**config.mk**
```make
export PLATFORM = ihp-sg13g2
export DESIGN_NAME = grp_read_sched
export DESIGN_NICKNAME = d
export VERILOG_FILES = /design/src/rtl/mem_pool_pkg.sv /design/src/rtl/rr_arbiter3.sv /design/src/rtl/grp_read_sched.sv
export SDC_FILE = /design/constraint.sdc
export NUM_CORES = 1
export LEC_CHECK = 0
export ABC_AREA = 1
export BUFFER_PORTS_ARGS = -buffer_cell sg13g2_buf_1
export CAP_MARGIN = 20
export CORE_AREA = 20 20 403 406
export CTS_BUF_LIST = sg13g2_buf_4 sg13g2_buf_8
export DETAILED_ROUTE_END_ITERATION = 7
export DIE_AREA = 0 0 423 426
export GPL_TIMING_DRIVEN = 0
export PLACE_DENSITY = 0.68
export SLEW_MARGIN = 20
export SYNTH_ARGS = -nofsm -noshare
export SYNTH_HDL_FRONTEND = slang
export SYNTH_SLANG_ARGS = --single-unit
```
**constraint.sdc**
```tcl
create_clock -name clk -period 1.08 [get_ports clk]
set_input_delay 0.054 -clock clk [delete_from_list [all_inputs] [get_ports clk]]
set_output_delay 0.054 -clock clk [all_outputs]
set_load 0.05 [all_outputs]
```
**src/rtl/mem_pool_pkg.sv**
```systemverilog
// Shared definitions for the image memory pool: requester indices, owner tag
// type and the round-robin pointer encoding.
package mem_pool_pkg;

    localparam int unsigned REQ_NUM  = 3;
    localparam int unsigned REQ_CONV = 0;
    localparam int unsigned REQ_MISC = 1;
    localparam int unsigned REQ_SAVE = 2;

    // One-hot owner tag, bit index = requester index; zero means no owner.
    typedef logic [REQ_NUM-1:0] req_tag_t;

    typedef enum logic [1:0] {
        PTR_CONV = 2'd0,
        PTR_MISC = 2'd1,
        PTR_SAVE = 2'd2
    } rr_ptr_e;

endpackage

```
**src/rtl/rr_arbiter3.sv**
```systemverilog
// Three-way grant logic for grp_read_sched. GRP_READ_SCHED_RR_EN selects
// round-robin (conv->misc->save->conv); otherwise fixed priority conv > misc > save.
module rr_arbiter3
    import mem_pool_pkg::*;
(
    input  logic           clk,
    input  logic           rst_n,
    input  logic [2:0]     req,
    input  logic           advance,
    output logic [2:0]     grant
);

`ifdef GRP_READ_SCHED_RR_EN
    rr_ptr_e ptr_q, ptr_d;

    always_ff @(posedge clk or negedge rst_n) begin
        if (!rst_n) ptr_q <= PTR_CONV;
        else        ptr_q <= ptr_d;
    end

    // Pointer moves to the requester following the winner.
    always_comb begin
        ptr_d = ptr_q;
        if (advance) begin
            if (grant[REQ_CONV])      ptr_d = PTR_MISC;
            else if (grant[REQ_MISC]) ptr_d = PTR_SAVE;
            else if (grant[REQ_SAVE]) ptr_d = PTR_CONV;
        end
    end

    always_comb begin
        grant = '0;
        unique case (ptr_q)
            PTR_CONV: begin
                if (req[0])      grant = 3'b001;
                else if (req[1]) grant = 3'b010;
                else if (req[2]) grant = 3'b100;
            end
            PTR_MISC: begin
                if (req[1])      grant = 3'b010;
                else if (req[2]) grant = 3'b100;
                else if (req[0]) grant = 3'b001;
            end
            PTR_SAVE: begin
                if (req[2])      grant = 3'b100;
                else if (req[0]) grant = 3'b001;
                else if (req[1]) grant = 3'b010;
            end
            default: grant = '0;
        endcase
    end
`else
    logic unused_arb_inputs;
    assign unused_arb_inputs = ^{clk, rst_n, advance};

    always_comb begin
        grant = '0;
        if (req[0])      grant = 3'b001;
        else if (req[1]) grant = 3'b010;
        else if (req[2]) grant = 3'b100;
    end
`endif

endmodule

```
**src/rtl/grp_read_sched.sv**
```systemverilog
// Per-group read scheduler: arbitrates conv/misc/save onto one bank read port,
// tags each issue through the RAM latency and returns data to its owner.
// Arbitration mode is selected by GRP_READ_SCHED_RR_EN (see rr_arbiter3).
module grp_read_sched
    import mem_pool_pkg::*;
#(
    parameter int unsigned ROW_PARA        = 4,
    parameter int unsigned CHL_PARA        = 8,
    parameter int unsigned BANK_ADDR_WIDTH = 12,
    parameter int unsigned BANK_UNIT_WIDTH = 8,
    parameter int unsigned RAM_LAT         = 2
) (
    input  logic                                          clk,
    input  logic                                          rst_n,
    input  logic                                          conv_read_valid_i,
    input  logic [ROW_PARA-1:0]                           conv_read_bank_en_i,
    input  logic [ROW_PARA*BANK_ADDR_WIDTH-1:0]           conv_read_addr_i,
    output logic                                          conv_read_ready_o,
    output logic [ROW_PARA*BANK_UNIT_WIDTH*CHL_PARA-1:0]  conv_read_data_o,
    output logic                                          conv_read_data_valid_o,
    input  logic                                          misc_read_valid_i,
    input  logic [ROW_PARA-1:0]                           misc_read_bank_en_i,
    input  logic [ROW_PARA*BANK_ADDR_WIDTH-1:0]           misc_read_addr_i,
    output logic                                          misc_read_ready_o,
    output logic [ROW_PARA*BANK_UNIT_WIDTH*CHL_PARA-1:0]  misc_read_data_o,
    output logic                                          misc_read_data_valid_o,
    input  logic                                          save_read_valid_i,
    input  logic [ROW_PARA-1:0]                           save_read_bank_en_i,
    input  logic [ROW_PARA*BANK_ADDR_WIDTH-1:0]           save_read_addr_i,
    output logic                                          save_read_ready_o,
    output logic [ROW_PARA*BANK_UNIT_WIDTH*CHL_PARA-1:0]  save_read_data_o,
    output logic                                          save_read_data_valid_o,
    output logic [ROW_PARA-1:0]                           ram_read_bank_en_o,
    output logic [ROW_PARA*BANK_ADDR_WIDTH-1:0]           ram_read_addr_o,
    input  logic [ROW_PARA*BANK_UNIT_WIDTH*CHL_PARA-1:0]  ram_read_data_i
);

    localparam int unsigned DW = ROW_PARA * BANK_UNIT_WIDTH * CHL_PARA;
    localparam int unsigned AW = ROW_PARA * BANK_ADDR_WIDTH;

    logic [2:0]          req;
    logic [2:0]          grant;
    logic [ROW_PARA-1:0] issue_en_d, issue_en_q;
    logic [AW-1:0]       issue_addr_d, issue_addr_q;
    req_tag_t            tag_q [RAM_LAT+1];
    req_tag_t            ret_valid_q;
    logic [DW-1:0]       ret_data_q [REQ_NUM];

    assign req = {save_read_valid_i, misc_read_valid_i, conv_read_valid_i};

    rr_arbiter3 u_arb (
        .clk     (clk),
        .rst_n   (rst_n),
        .req     (req),
        .advance (|grant),
        .grant   (grant)
    );

    assign conv_read_ready_o = grant[REQ_CONV];
    assign misc_read_ready_o = grant[REQ_MISC];
    assign save_read_ready_o = grant[REQ_SAVE];

    always_comb begin
        issue_en_d   = '0;
        issue_addr_d = issue_addr_q;
        if (grant[REQ_CONV]) begin
            issue_en_d   = conv_read_bank_en_i;
            issue_addr_d = conv_read_addr_i;
        end else if (grant[REQ_MISC]) begin
            issue_en_d   = misc_read_bank_en_i;
            issue_addr_d = misc_read_addr_i;
        end else if (grant[REQ_SAVE]) begin
            issue_en_d   = save_read_bank_en_i;
            issue_addr_d = save_read_addr_i;
        end
    end

    // tag_q[0] rides with the issue register; tag_q[RAM_LAT] lines up with RAM data.
    always_ff @(posedge clk or negedge rst_n) begin
        if (!rst_n) begin
            issue_en_q   <= '0;
            issue_addr_q <= '0;
            for (int unsigned i = 0; i <= RAM_LAT; i++) tag_q[i] <= '0;
        end else begin
            issue_en_q   <= issue_en_d;
            issue_addr_q <= issue_addr_d;
            tag_q[0]     <= grant;
            for (int unsigned i = 1; i <= RAM_LAT; i++) tag_q[i] <= tag_q[i-1];
        end
    end

    always_ff @(posedge clk or negedge rst_n) begin
        if (!rst_n) begin
            ret_valid_q <= '0;
            for (int unsigned r = 0; r < REQ_NUM; r++) ret_data_q[r] <= '0;
        end else begin
            ret_valid_q <= tag_q[RAM_LAT];
            for (int unsigned r = 0; r < REQ_NUM; r++) begin
                if (tag_q[RAM_LAT][r]) ret_data_q[r] <= ram_read_data_i;
            end
        end
    end

    assign ram_read_bank_en_o     = issue_en_q;
    assign ram_read_addr_o        = issue_addr_q;
    assign conv_read_data_o       = ret_data_q[REQ_CONV];
    assign misc_read_data_o       = ret_data_q[REQ_MISC];
    assign save_read_data_o       = ret_data_q[REQ_SAVE];
    assign conv_read_data_valid_o = ret_valid_q[REQ_CONV];
    assign misc_read_data_valid_o = ret_valid_q[REQ_MISC];
    assign save_read_data_valid_o = ret_valid_q[REQ_SAVE];

endmodule

```
After elaboration in Yosys (flattened, before gate mapping):

Cells that the tools add are included.

* flip-flop bits (word level): 832
* bits of input ports: 417
* output and inout bits: 826
* word-level logic and storage cells: 19

* multiplexer cells: 9
* reduce and logical (&&, ||, !) cells: 1

Operators by type and width (number)
* 48-bit 2-to-1 mux: 3
* 4-bit 2-to-1 mux: 3
* 3-bit 2-to-1 mux: 3
* 3-bit nonzero test: 1

Depth between registers and ports, before layout:

Gate-level depths: netlist of run 1.

* depth after elaboration: 6
* depth in mapped cells: 9
* gate-level depth less buffers: 5

By module:

From an unflattened synthesis of run 1, not the netlist that was laid out.

* cells, all modules: 2136
* area total of the unflattened synthesis: 60424.8 µm²

Modules (own cells, without submodules)
* grp_read_sched: instances 1, cells each 2132, area each 60381.3 µm², seq. area each 40758.7 µm²
* rr_arbiter3: instances 1, cells each 4, area each 43.5 µm², seq. area each 0.0 µm²

Least setup slack after synthesis of run 1:

OpenSTA, ideal clock, no wires.

* path kind: input port to flip-flop
* start: input port misc_read_valid_i
* end: register issue_en_q[1] (netlist: ram_read_bank_en_o[1])
* setup time: 0.123 ns
* arrival time: 0.721 ns
* data required time: 0.957 ns
* path slack: 0.236 ns
* stages on the path: 5
* buffers on the path: 1
* path through: buf_8 -> inv_1 -> nor2_1 -> nand2_1 -> nand3_1

* elaborated cells on any way between the ends: 5
* those cells by class: 5 x mux

RTL lines
* start, declared: RTL line grp_read_sched.sv:21 `input logic misc_read_valid_i,`
* 3-bit 2-to-1 mux: RTL line rr_arbiter3.sv:59 `else if (req[1]) grant = 3'b010;`
* 3-bit 2-to-1 mux: RTL line rr_arbiter3.sv:58 `if (req[0]) grant = 3'b001;`
* via misc_read_ready_o: RTL line grp_read_sched.sv:24 `output logic misc_read_ready_o,`
* 4-bit 2-to-1 mux: RTL line grp_read_sched.sv:69 `end else if (grant[REQ_MISC]) begin`
* 4-bit 2-to-1 mux: RTL line grp_read_sched.sv:66 `if (grant[REQ_CONV]) begin`
* via issue_en_d[1]: RTL line grp_read_sched.sv:43 `logic [ROW_PARA-1:0] issue_en_d, issue_en_q;`
* end signal, assigned: RTL line grp_read_sched.sv:85 `issue_en_q <= issue_en_d;`
* end, declared: RTL line grp_read_sched.sv:43

The timed path passes the listed nets, and every way through them passes these cells.
A chain may end at the register's enable or synchronous reset.

Worst setup path in the final report of run 1:

* start: input port conv_read_valid_i
* end: register issue_addr_q[1] (netlist: ram_read_addr_o[1])

* cells in the longest elaborated chain, start to end: 3
* elaborated cells on any way between the ends: 4
* those cells by class: 3 x mux; 1 x reduce/logical

RTL lines
* start, declared: RTL line grp_read_sched.sv:15 `input logic conv_read_valid_i,`
* 3-bit 2-to-1 mux *: RTL line rr_arbiter3.sv:58
* 48-bit 2-to-1 mux: RTL line grp_read_sched.sv:69
* 48-bit 2-to-1 mux: RTL line grp_read_sched.sv:66
* end signal, assigned: RTL line grp_read_sched.sv:86 `issue_addr_q <= issue_addr_d;`
* end, declared: RTL line grp_read_sched.sv:44 `logic [AW-1:0] issue_addr_d, issue_addr_q;`

Mark *: on every way between the ends. The rest lies on a longest branch, timed or not.

==> results.toml, run 1 <==
[run_status]
status = "finished with violations"
violations = "fanout limit, setup timing"

[global_route]
grt_overflow = 0
antenna_found_initial = 4
grt_pass1_wl_mm = 263.5
grt_pass1_vias = 26960
grtUsageTotal_pct = 13.48
grt_max_degree = 17

[place]
dp.cells = 3619
gp_congestion = 0.6418
dp_hpwl_mm = 154.0
port_buffers = 1241
dpl-instance-area_sq_um = 70480
dpl_worst_slack_ps = -843.3

[detailed_routing]
num_vias = 26140
drc = 0
dr.pass1.iters = 5
drt_iter0_drc = 1835
drtAntennaViolNets = 0
routedWlPerCell_um = 47.46
routed_via_density = 6.268
wl_mm = 198.0

[logic_synthesis]
ys_ff_latch = 832
synthCells = 2130
synth_nets = 2547
syn_area_per_cell_sq_um = 28.01
netlist_area_sq_um = 59670
synth_cell_types = 19
yosysSeqAreaShare_pct = 68.31
synth_warnings = 1

[timing]
slew_headroom_pct = 85.04
min_period_over_period_pct = 111.9
final.min_clock_period_ps = 1208
max_freq_ghz = 0.8275
timing_worst_slew_pin_value_ps = 375.0
setup_viol = 57
hold_violations = 0
slew_violations = 0
layout_setup_ws_ps = -128.4
skew_ps = 38.47
drv_fanout = 1

[setup_path]
critPathMaxStageDelay_ps = 370
cp.buffers_inverters = 7
crit_path_end_kind = "flip-flop"
crit_slowest_cell = "dlygate4sd3_1"
critPathRequiredTime_ps = 1380
critical_path.startpoint_type = "primary input"
cp_top_family = "buffers and inverters"
path_max_fanout = 8
worstPathCellList = "buf_2 -> buf_16 -> buf_4 -> nor2_2 -> buf_8 -> buf_8 -> dlygate4sd3_1 -> nand2_1 -> nand2_1 -> nor2_1 -> nor2b_1 -> dlygate4sd3_1"
path_class = "in -> reg"
crit_arrival_ps = 1510

[worst_hold_path]
hold_class = "in -> reg"

[layout]
stdcell_count = 4171
layout_common_cells = "buf_1 (1047), dfrbpq_1 (832), mux2_1 (768)"
drive_above_1_share_pct = 17.36
fin_nets = 4578
layout_commonest_cell = "buf_1"
layout-area-overhead-vs-synth_pct = 37.03
stdcell_area_sq_um = 81770
n_fill_cell = 7037

[clocking]
cts_max_path_buffers = 3
clock_sinks = 832
cts_tree = "done"
path_clk_slew_ps = 40
cts-htree-levels = 4
root_buffer = "buf_8"
cts_buffers = 122
clkLatencyLatePin_ps = 420

[floorplan]
num_io_pins = 1243
fp-row-count = 101
initial_core_util_pct = 40.85
dieArea_sq_um = 180200
taps = 0
core_region_area_sq_um = 146100
chipWidth_um = 423
die_y_um = 426

[power_and_ir_drop]
power_density_nw_per_um2 = 1001
vdd_drop_max_v = 0.01561
p_leak_nw = 4780

[flow_run]
drv_cap = 0
registers in the layout, indices dropped and copies added, names as in the netlist:
name	flops
ram_read_addr_o	48
misc_read_data_o	256
tag_q	9
ret_valid_q	3
save_read_data_o	256
conv_read_data_o	256
ram_read_bank_en_o	4
report_power, final:
group | internal [mW] | switching, mW
Sequential | 46.2 | 1.53
Combinational | 5.56 | 11.8
Clock | 8.85 | 7.82
Total | 60.6 | 21.2
routing by layer:
metal | part of all wire, % | track usage, % | up-vias | wire length (um)
Metal1 | - | - | 12120 | -
Metal2 | 51 | 32.73 | 12950 | 100100
Metal3 | 45 | 21.59 | 1029 | 88130
Metal4 | 4.7 | 0.5270 | 42 | 9220
Metal5 | 0.27 | 0.07534 | - | 534
cell families (layout without fill, tap and decap cells):
family                 count (synthesis)  after routing  synth area share, %
AND/OR/NAND/NOR                      357            357                4.786
AO/OA/AOI/OAI                         24             24               0.3649
flip-flops                           832            832                68.31
buffers and inverters                149           2189                3.190
other                                  0              1                    0
multiplexers                         768            768                23.35
worst paths after layout:
check	end	from	slack (ps)	cells after the start
min	tag_q[8]	misc_read_valid_i	60	5
max in group asynchronous	misc_read_data_o[255]	rst_n	-100	6
max	ram_read_addr_o[1]	conv_read_valid_i	-130	12
max reg2reg	save_read_data_o[225]	tag_q[2]	20	6
min in group asynchronous	save_read_data_o[5]	rst_n	190	2
min reg2reg	tag_q[1]	tag_q[4]	190	0
cells in the mapped netlist:
cell type | instances | share of area (%)
inv_2 | 1 | 0.012
inv_4 | 1 | 0.018
buf_1 | 6 | 0.073
inv_8 | 1 | 0.030
nand2_1 | 157 | 1.9
inv_1 | 25 | 0.23
mux2_1 | 768 | 23
buf_4 | 57 | 1.4
nor2_1 | 77 | 0.94
nand3_1 | 52 | 0.79
buf_2 | 41 | 0.62
nor2_2 | 22 | 0.40
nand2_2 | 1 | 0.018
buf_16 | 4 | 0.30
nand2b_1 | 24 | 0.36
o21ai_1 | 24 | 0.36
nor2b_1 | 24 | 0.36
dfrbpq_1 | 832 | 68
buf_8 | 13 | 0.51
metrics by stage:
stage / setup TNS [ps] / utilization [%] / hold slack (ps) / power [mW]
finish: -2273 / 55.98 / 60.21 / 81.81
global route: -99.71 / 55.98 / 16.93 / 83.74
CTS: 0 / 55.41 / 8.638 / 81.05
detailed placement: -517780 / 48.25 / 184.2 / 63.65
global placement: - / 47.02 / 184.0 / 64.66
floorplan: 0 / - / 86.23 / 58.00
tightest hold or removal path, stage by stage:
cell and delay (ps):
buf_8 70, inv_1 50, nand2_2 60, nor2_2 60
buf_1 110
what timing repair did:
| action | 4_1_cts | 5_1_grt |
|---|---|---|
| setup buffers | 1 | 0 |
| gates resized for setup | 163 | 375 |
| hold buffers | 412 | 5 |
| pin swaps | 1 | 1 |
| endpoints found under the setup margin | 1003 | 461 |
| cloned | 0 | 0 |
| hold endpoints to repair | 822 | 4 |
final cells by class:
type                       count  area [sq um]  share of cell area [%]
buffer                       121          1885                   2.306
sequential                   832         40760                   49.85
multi-input combinational   1149         17010                   20.81
inverter                      28         172.4                  0.2108
antenna                        1         5.443                0.006657
clock inverter                 3         19.96                 0.02441
clock buffer                 130          3066                   3.750
timing repair buffer        1907         18850                   23.05
(Power assumes the default switching activity.)
==> run 2: changes to the inputs <==
--- a/config.mk
+++ b/config.mk
@@ -12,8 +12,8 @@
 export CTS_BUF_LIST = sg13g2_buf_4 sg13g2_buf_8
 export DETAILED_ROUTE_END_ITERATION = 7
 export DIE_AREA = 0 0 423 426
-export GPL_TIMING_DRIVEN = 0
 export PLACE_DENSITY = 0.68
+export RECOVER_POWER = 25
 export SLEW_MARGIN = 20
 export SYNTH_ARGS = -nofsm -noshare
 export SYNTH_HDL_FRONTEND = slang
==> run 2 against run 1 <==
  * The run ends with fanout limit unresolved
  * Power decreased by 1.1%
  * Wire length shrank 6.6%
  * Clock skew decreased by 22 ps
  * First-iteration DRC count fell by 16%
  * Sequential share of layout area rose by 0.97 points
  * Final cell count down 0.29%
  * Setup slack improved by 150 ps
==> results.toml, run 2 (synthesized netlist as in run 1, its figures left out) <==
[floorplan]
chipWidth_um = 423
initial_core_util_pct = 40.85
taps = 0
die_y_um = 426
fp-row-count = 101
num_io_pins = 1243
dieArea_sq_um = 180200
core_region_area_sq_um = 146100

[timing]
tns_ps = 0
min_period_over_period_pct = 97.98
slew_headroom_pct = 79.31
hold_violations = 0
rsz0062_at_grt = "false"
setup_viol = 0
max_freq_ghz = 0.9450
skew_ps = 16.38
slew_violations = 0
drv_fanout = 1
timing_worst_slew_pin_value_ps = 518.9
hold_slack_ps = 30.74
layout_setup_ws_ps = 21.79
final.min_clock_period_ps = 1058

[layout]
stdcell_area_sq_um = 80200
drive_above_1_share_pct = 7.165
layout_commonest_cell = "buf_1"
fin_nets = 4567
layout-area-overhead-vs-synth_pct = 34.41
antenna_cells = 0
stdcell_count = 4159
final_core_utilization_pct = 54.91
seq_area_sq_um = 40760
multi_input_comb_area_sq_um = 17010
layout_common_cells = "buf_1 (1483), dfrbpq_1 (832), mux2_1 (768)"
n_fill_cell = 7281

[clocking]
cts_max_path_buffers = 3
clkLatencyLatePin_ps = 400
cts_buffers = 122
cts_tree = "done"
clock_sinks = 832
root_buffer = "buf_8"
cts-htree-levels = 4
path_clk_slew_ps = 30

[setup_path]
path_class = "in -> reg"
critical_path.startpoint_type = "primary input"
crit_path_end_kind = "flip-flop"
path_max_fanout = 8
r2r-start = "tag_q[0]"
crit_arrival_ps = 1340
reg2reg_slack_ps = 60
startpoint = "conv_read_valid_i"
critPathRequiredTime_ps = 1360

[detailed_routing]
num_vias = 25240
highest_layer = "Metal5"
drtAntennaViolNets = 0
dr_wl_metal3_mm = 82.68
wl_metal4_mm = 6.794
wl_metal2_mm = 95.29
dr.pass1.iters = 4
drc = 0
drt_iter0_drc = 1544
routedWlPerCell_um = 44.48
wl_mm = 185.0
routed_via_density = 6.068

[run_status]
violations = "fanout limit"
status = "finished with violations"

[power_and_ir_drop]
intPower_mw = 60.08
p_leak_nw = 4801
p_seq_share_pct = 59.4
vdd_drop_max_v = 0.03260
swShare_pct = 25.71
pwr-share-comb_pct = 20.2
power_mw = 80.87
p_sw_mw = 20.79
p_clk_share_pct = 20.4
power_density_nw_per_um2 = 1008

[place]
dpl_worst_slack_ps = -8.313
dp.cells = 3633
gp_congestion = 0.6410
dp_hpwl_mm = 148.3
port_buffers = 1242
dpl-instance-area_sq_um = 71000

[flow_run]
drv_cap = 0

[worst_hold_path]
hold_class = "in -> reg"
min_from = "ram_read_data_i[87]"

[global_route]
grt_overflow = 0
grt_max_degree = 17
grt_pass1_vias = 26550
grtUsageTotal_pct = 12.74
grt_pass1_wl_mm = 251.9
antenna_found_initial = 5
run 2: what timing repair did:
item                                   4_1_cts  5_1_grt
resized for setup                            3        5
endpoints found under the hold margin      817        0
hold buffers                               393        0
setup endpoints to repair                   10       18
setup buffers                                0        0
run 2: area by class of cell:
type,count,share of cell area [%]
multi-input combinational,1149,21.21
timing repair buffer,2017,23.93
inverter,28,0.2149
clock buffer,129,3.794
sequential,832,50.82
clock inverter,4,0.03620
run 2: worst max-delay path, cell delays in order:
cell	delay, ps
buf_1	90
buf_4	140
inv_4	50
buf_1	130
buf_2	140
nand3_1	50
nand2_1	80
dlygate4sd3_1	420
nor2_1	120
nor2_1	50
run 2: metal layers:
metal / vias to the layer above / track usage, %
Metal1: 12100 / -
Metal2: 12410 / 31.04
Metal3: 714 / 20.48
Metal4: 20 / 0.4170
Metal5: - / 0
run 2: power by group through the flow:
stage	logic, mW	registers (mW)	clock network [mW]
after floorplan	3.16	54.8	0
after global placement	15.3	48.3	0
final	16.4	48.0	16.5
after detailed placement	15.4	48.3	0
after CTS	16.4	48.0	16.4
after global routing	17.0	48.3	17.5
run 2: path summary, 6_finish.rpt:
| kind | endpoint | cells past startpoint |
|---|---|---|
| max | ram_read_addr_o[42] | 10 |
| max in group asynchronous | conv_read_data_o[237] | 5 |
| max reg2reg | conv_read_data_o[171] | 4 |
| min reg2reg | tag_q[1] | 0 |
| min in group asynchronous | misc_read_data_o[203] | 3 |
| min | misc_read_data_o[87] | 2 |
==> run 3: changes to the inputs <==
--- a/config.mk
+++ b/config.mk
@@ -5,14 +5,13 @@
 export SDC_FILE = /design/constraint.sdc
 export NUM_CORES = 1
 export LEC_CHECK = 0
-export ABC_AREA = 1
 export BUFFER_PORTS_ARGS = -buffer_cell sg13g2_buf_1
 export CAP_MARGIN = 20
 export CORE_AREA = 20 20 403 406
 export CTS_BUF_LIST = sg13g2_buf_4 sg13g2_buf_8
 export DETAILED_ROUTE_END_ITERATION = 7
 export DIE_AREA = 0 0 423 426
-export PLACE_DENSITY = 0.68
+export PLACE_DENSITY = 0.67
 export RECOVER_POWER = 25
 export SLEW_MARGIN = 20
 export SYNTH_ARGS = -nofsm -noshare
==> run 3 against run 2 <==
  * Sequential share of layout area up 0.58 points
  * Final cell count decreased by 3.6%
  * Largest power group unchanged
  * The run still ends with fanout limit unresolved
  * Sequential power barely moved
  * Clock power about the same
  * Critical path depth decreased by 4
  * Utilization down 0.62 points
==> results.toml, run 3 <==
[run_status]
status = "finished with violations"
violations = "fanout limit"

[detailed_routing]
routed_via_density = 6.128
routedWlPerCell_um = 45.69
num_vias = 24570
drt_iter0_drc = 1435
wl_mm = 183.2
drtAntennaViolNets = 0
dr.pass1.iters = 4
drc = 0

[layout]
final_core_utilization_pct = 54.30
fin_nets = 4415
layout-area-overhead-vs-synth_pct = 35.00
layout_commonest_cell = "buf_1"
drive_above_1_share_pct = 6.990
stdcell_area_sq_um = 79300
stdcell_count = 4010
layout_common_cells = "buf_1 (1490), dfrbpq_1 (831), mux2_1 (772)"

[clocking]
clkLatencyLatePin_ps = 410
cts_max_path_buffers = 3
cts-htree-levels = 4
path_clk_slew_ps = 30
cts_tree = "done"
cts_buffers = 122
clock_sinks = 832
root_buffer = "buf_8"

[timing]
min_period_over_period_pct = 98.45
setup_viol = 0
timing_worst_slew_pin_value_ps = 339.3
layout_setup_ws_ps = 16.71
slew_violations = 0
slew_headroom_pct = 86.47
rsz0062_at_grt = "false"
max_freq_ghz = 0.9405
hold_violations = 0
drv_fanout = 1
hold_slack_ps = 127.0
tns_ps = 0
skew_ps = 16.63
final.min_clock_period_ps = 1063

[logic_synthesis]
synth_warnings = 1
yosysSeqAreaShare_pct = 69.38
ys.flop_type = "dfrbpq_1"
ys_top_cells_by_area = "dfrbpq_1 (69%), mux2_1 (24%), buf_4 (1.7%)"
synth_top_area_share_pct = 69.38
syn_area_per_cell_sq_um = 29.64
synthCells = 1982
synth_nets = 2399
synth_top_cell_by_area = "dfrbpq_1"
synth_cell_types = 16
synthTopCellsByCount = "dfrbpq_1 (832), mux2_1 (772), o21ai_1 (100), nand2b_1 (98), buf_4 (68)"
netlist_area_sq_um = 58740
ys_ff_latch = 832
yosysMostFrequentCell = "dfrbpq_1"

[place]
dpl-instance-area_sq_um = 70530
dpl_worst_slack_ps = -143.1
gp_congestion = 0.6413
dp_hpwl_mm = 148.0
port_buffers = 1242
dp.cells = 3499

[global_route]
grtUsageTotal_pct = 12.68
grt_overflow = 0
grt_pass1_vias = 26180
antenna_found_initial = 7
grt_pass1_wl_mm = 249.4
grt_max_degree = 17

[power_and_ir_drop]
p_leak_nw = 4866
power_density_nw_per_um2 = 1017
power_mw = 80.68
vdd_drop_max_v = 0.01163

[setup_path]
crit_arrival_ps = 1260
critical_path.startpoint_type = "primary input"
path_class = "in -> async"
path_max_fanout = 8
critPathRequiredTime_ps = 1280
crit_path_end_kind = "async pin"

[floorplan]
initial_core_util_pct = 40.22
chipWidth_um = 423
fp-row-count = 101
die_y_um = 426
core_region_area_sq_um = 146100
num_io_pins = 1243
dieArea_sq_um = 180200
taps = 0

[flow_run]
drv_cap = 0

[worst_hold_path]
hold_class = "in -> async"
## run 3: logic make-up (layout without fill, tap and decap cells)
logic type / count (synthesis) / after routing / share of synthesized area [%]
buffers and inverters: 121 / 2145 / 2.820
DFF: 832 / 832 / 69.38
muxes: 772 / 772 / 23.84
and+or+nand+nor: 109 / 109 / 1.665
AOI/OAI and AO/OA: 148 / 148 / 2.286
other: 0 / 4 / 0
## run 3: metal layers
metal | track usage [%] | routed length, um
Metal5 | 0 | 94
Metal4 | 0.4261 | 5609
Metal3 | 20.57 | 82840
Metal2 | 30.63 | 94670
## run 3: worst paths after layout
check,start,endpoint,slack (ps),cells after the start
max reg2reg,tag_q[1],misc_read_data_o[64],80,4
max in group clk,conv_read_valid_i,ram_read_addr_o[6],40,7
min reg2reg,tag_q[6],tag_q[3],190,0
max,rst_n,misc_read_data_o[47],20,6
min,rst_n,conv_read_data_o[226],130,3
min in group clk,conv_read_valid_i,ram_read_addr_o[0],130,4
## run 3: cell type report
type / count / area (sq um)
fillers: 7256 / 66750
multi-input cells: 1029 / 16330
repair buffers: 2011 / 19090
clock inverters: 2 / 16.33
diodes: 4 / 21.77
inverters: 2 / 12.70
flip-flops and latches: 832 / 40760
clock buffers: 130 / 3066
## run 3: power breakdown
part	total [mW]	internal, mW	switching, mW
logic	16.3	5.02	11.3
clock network	16.5	8.85	7.64
registers	47.9	46.2	1.70
total	80.7	60.1	20.6
## run 3: critical path: stages
cell and delay [ps]:
buf_1 70, buf_8 110, buf_1 200, buf_1 280, buf_1 260, buf_1 280
## run 3: repair_timing
action                     in CTS  in global routing
setup buffers                   0                  0
gates resized for setup         2                 10
hold buffers                  373                  2
setup endpoints to repair       8                 28
hold endpoints to repair      823                  3
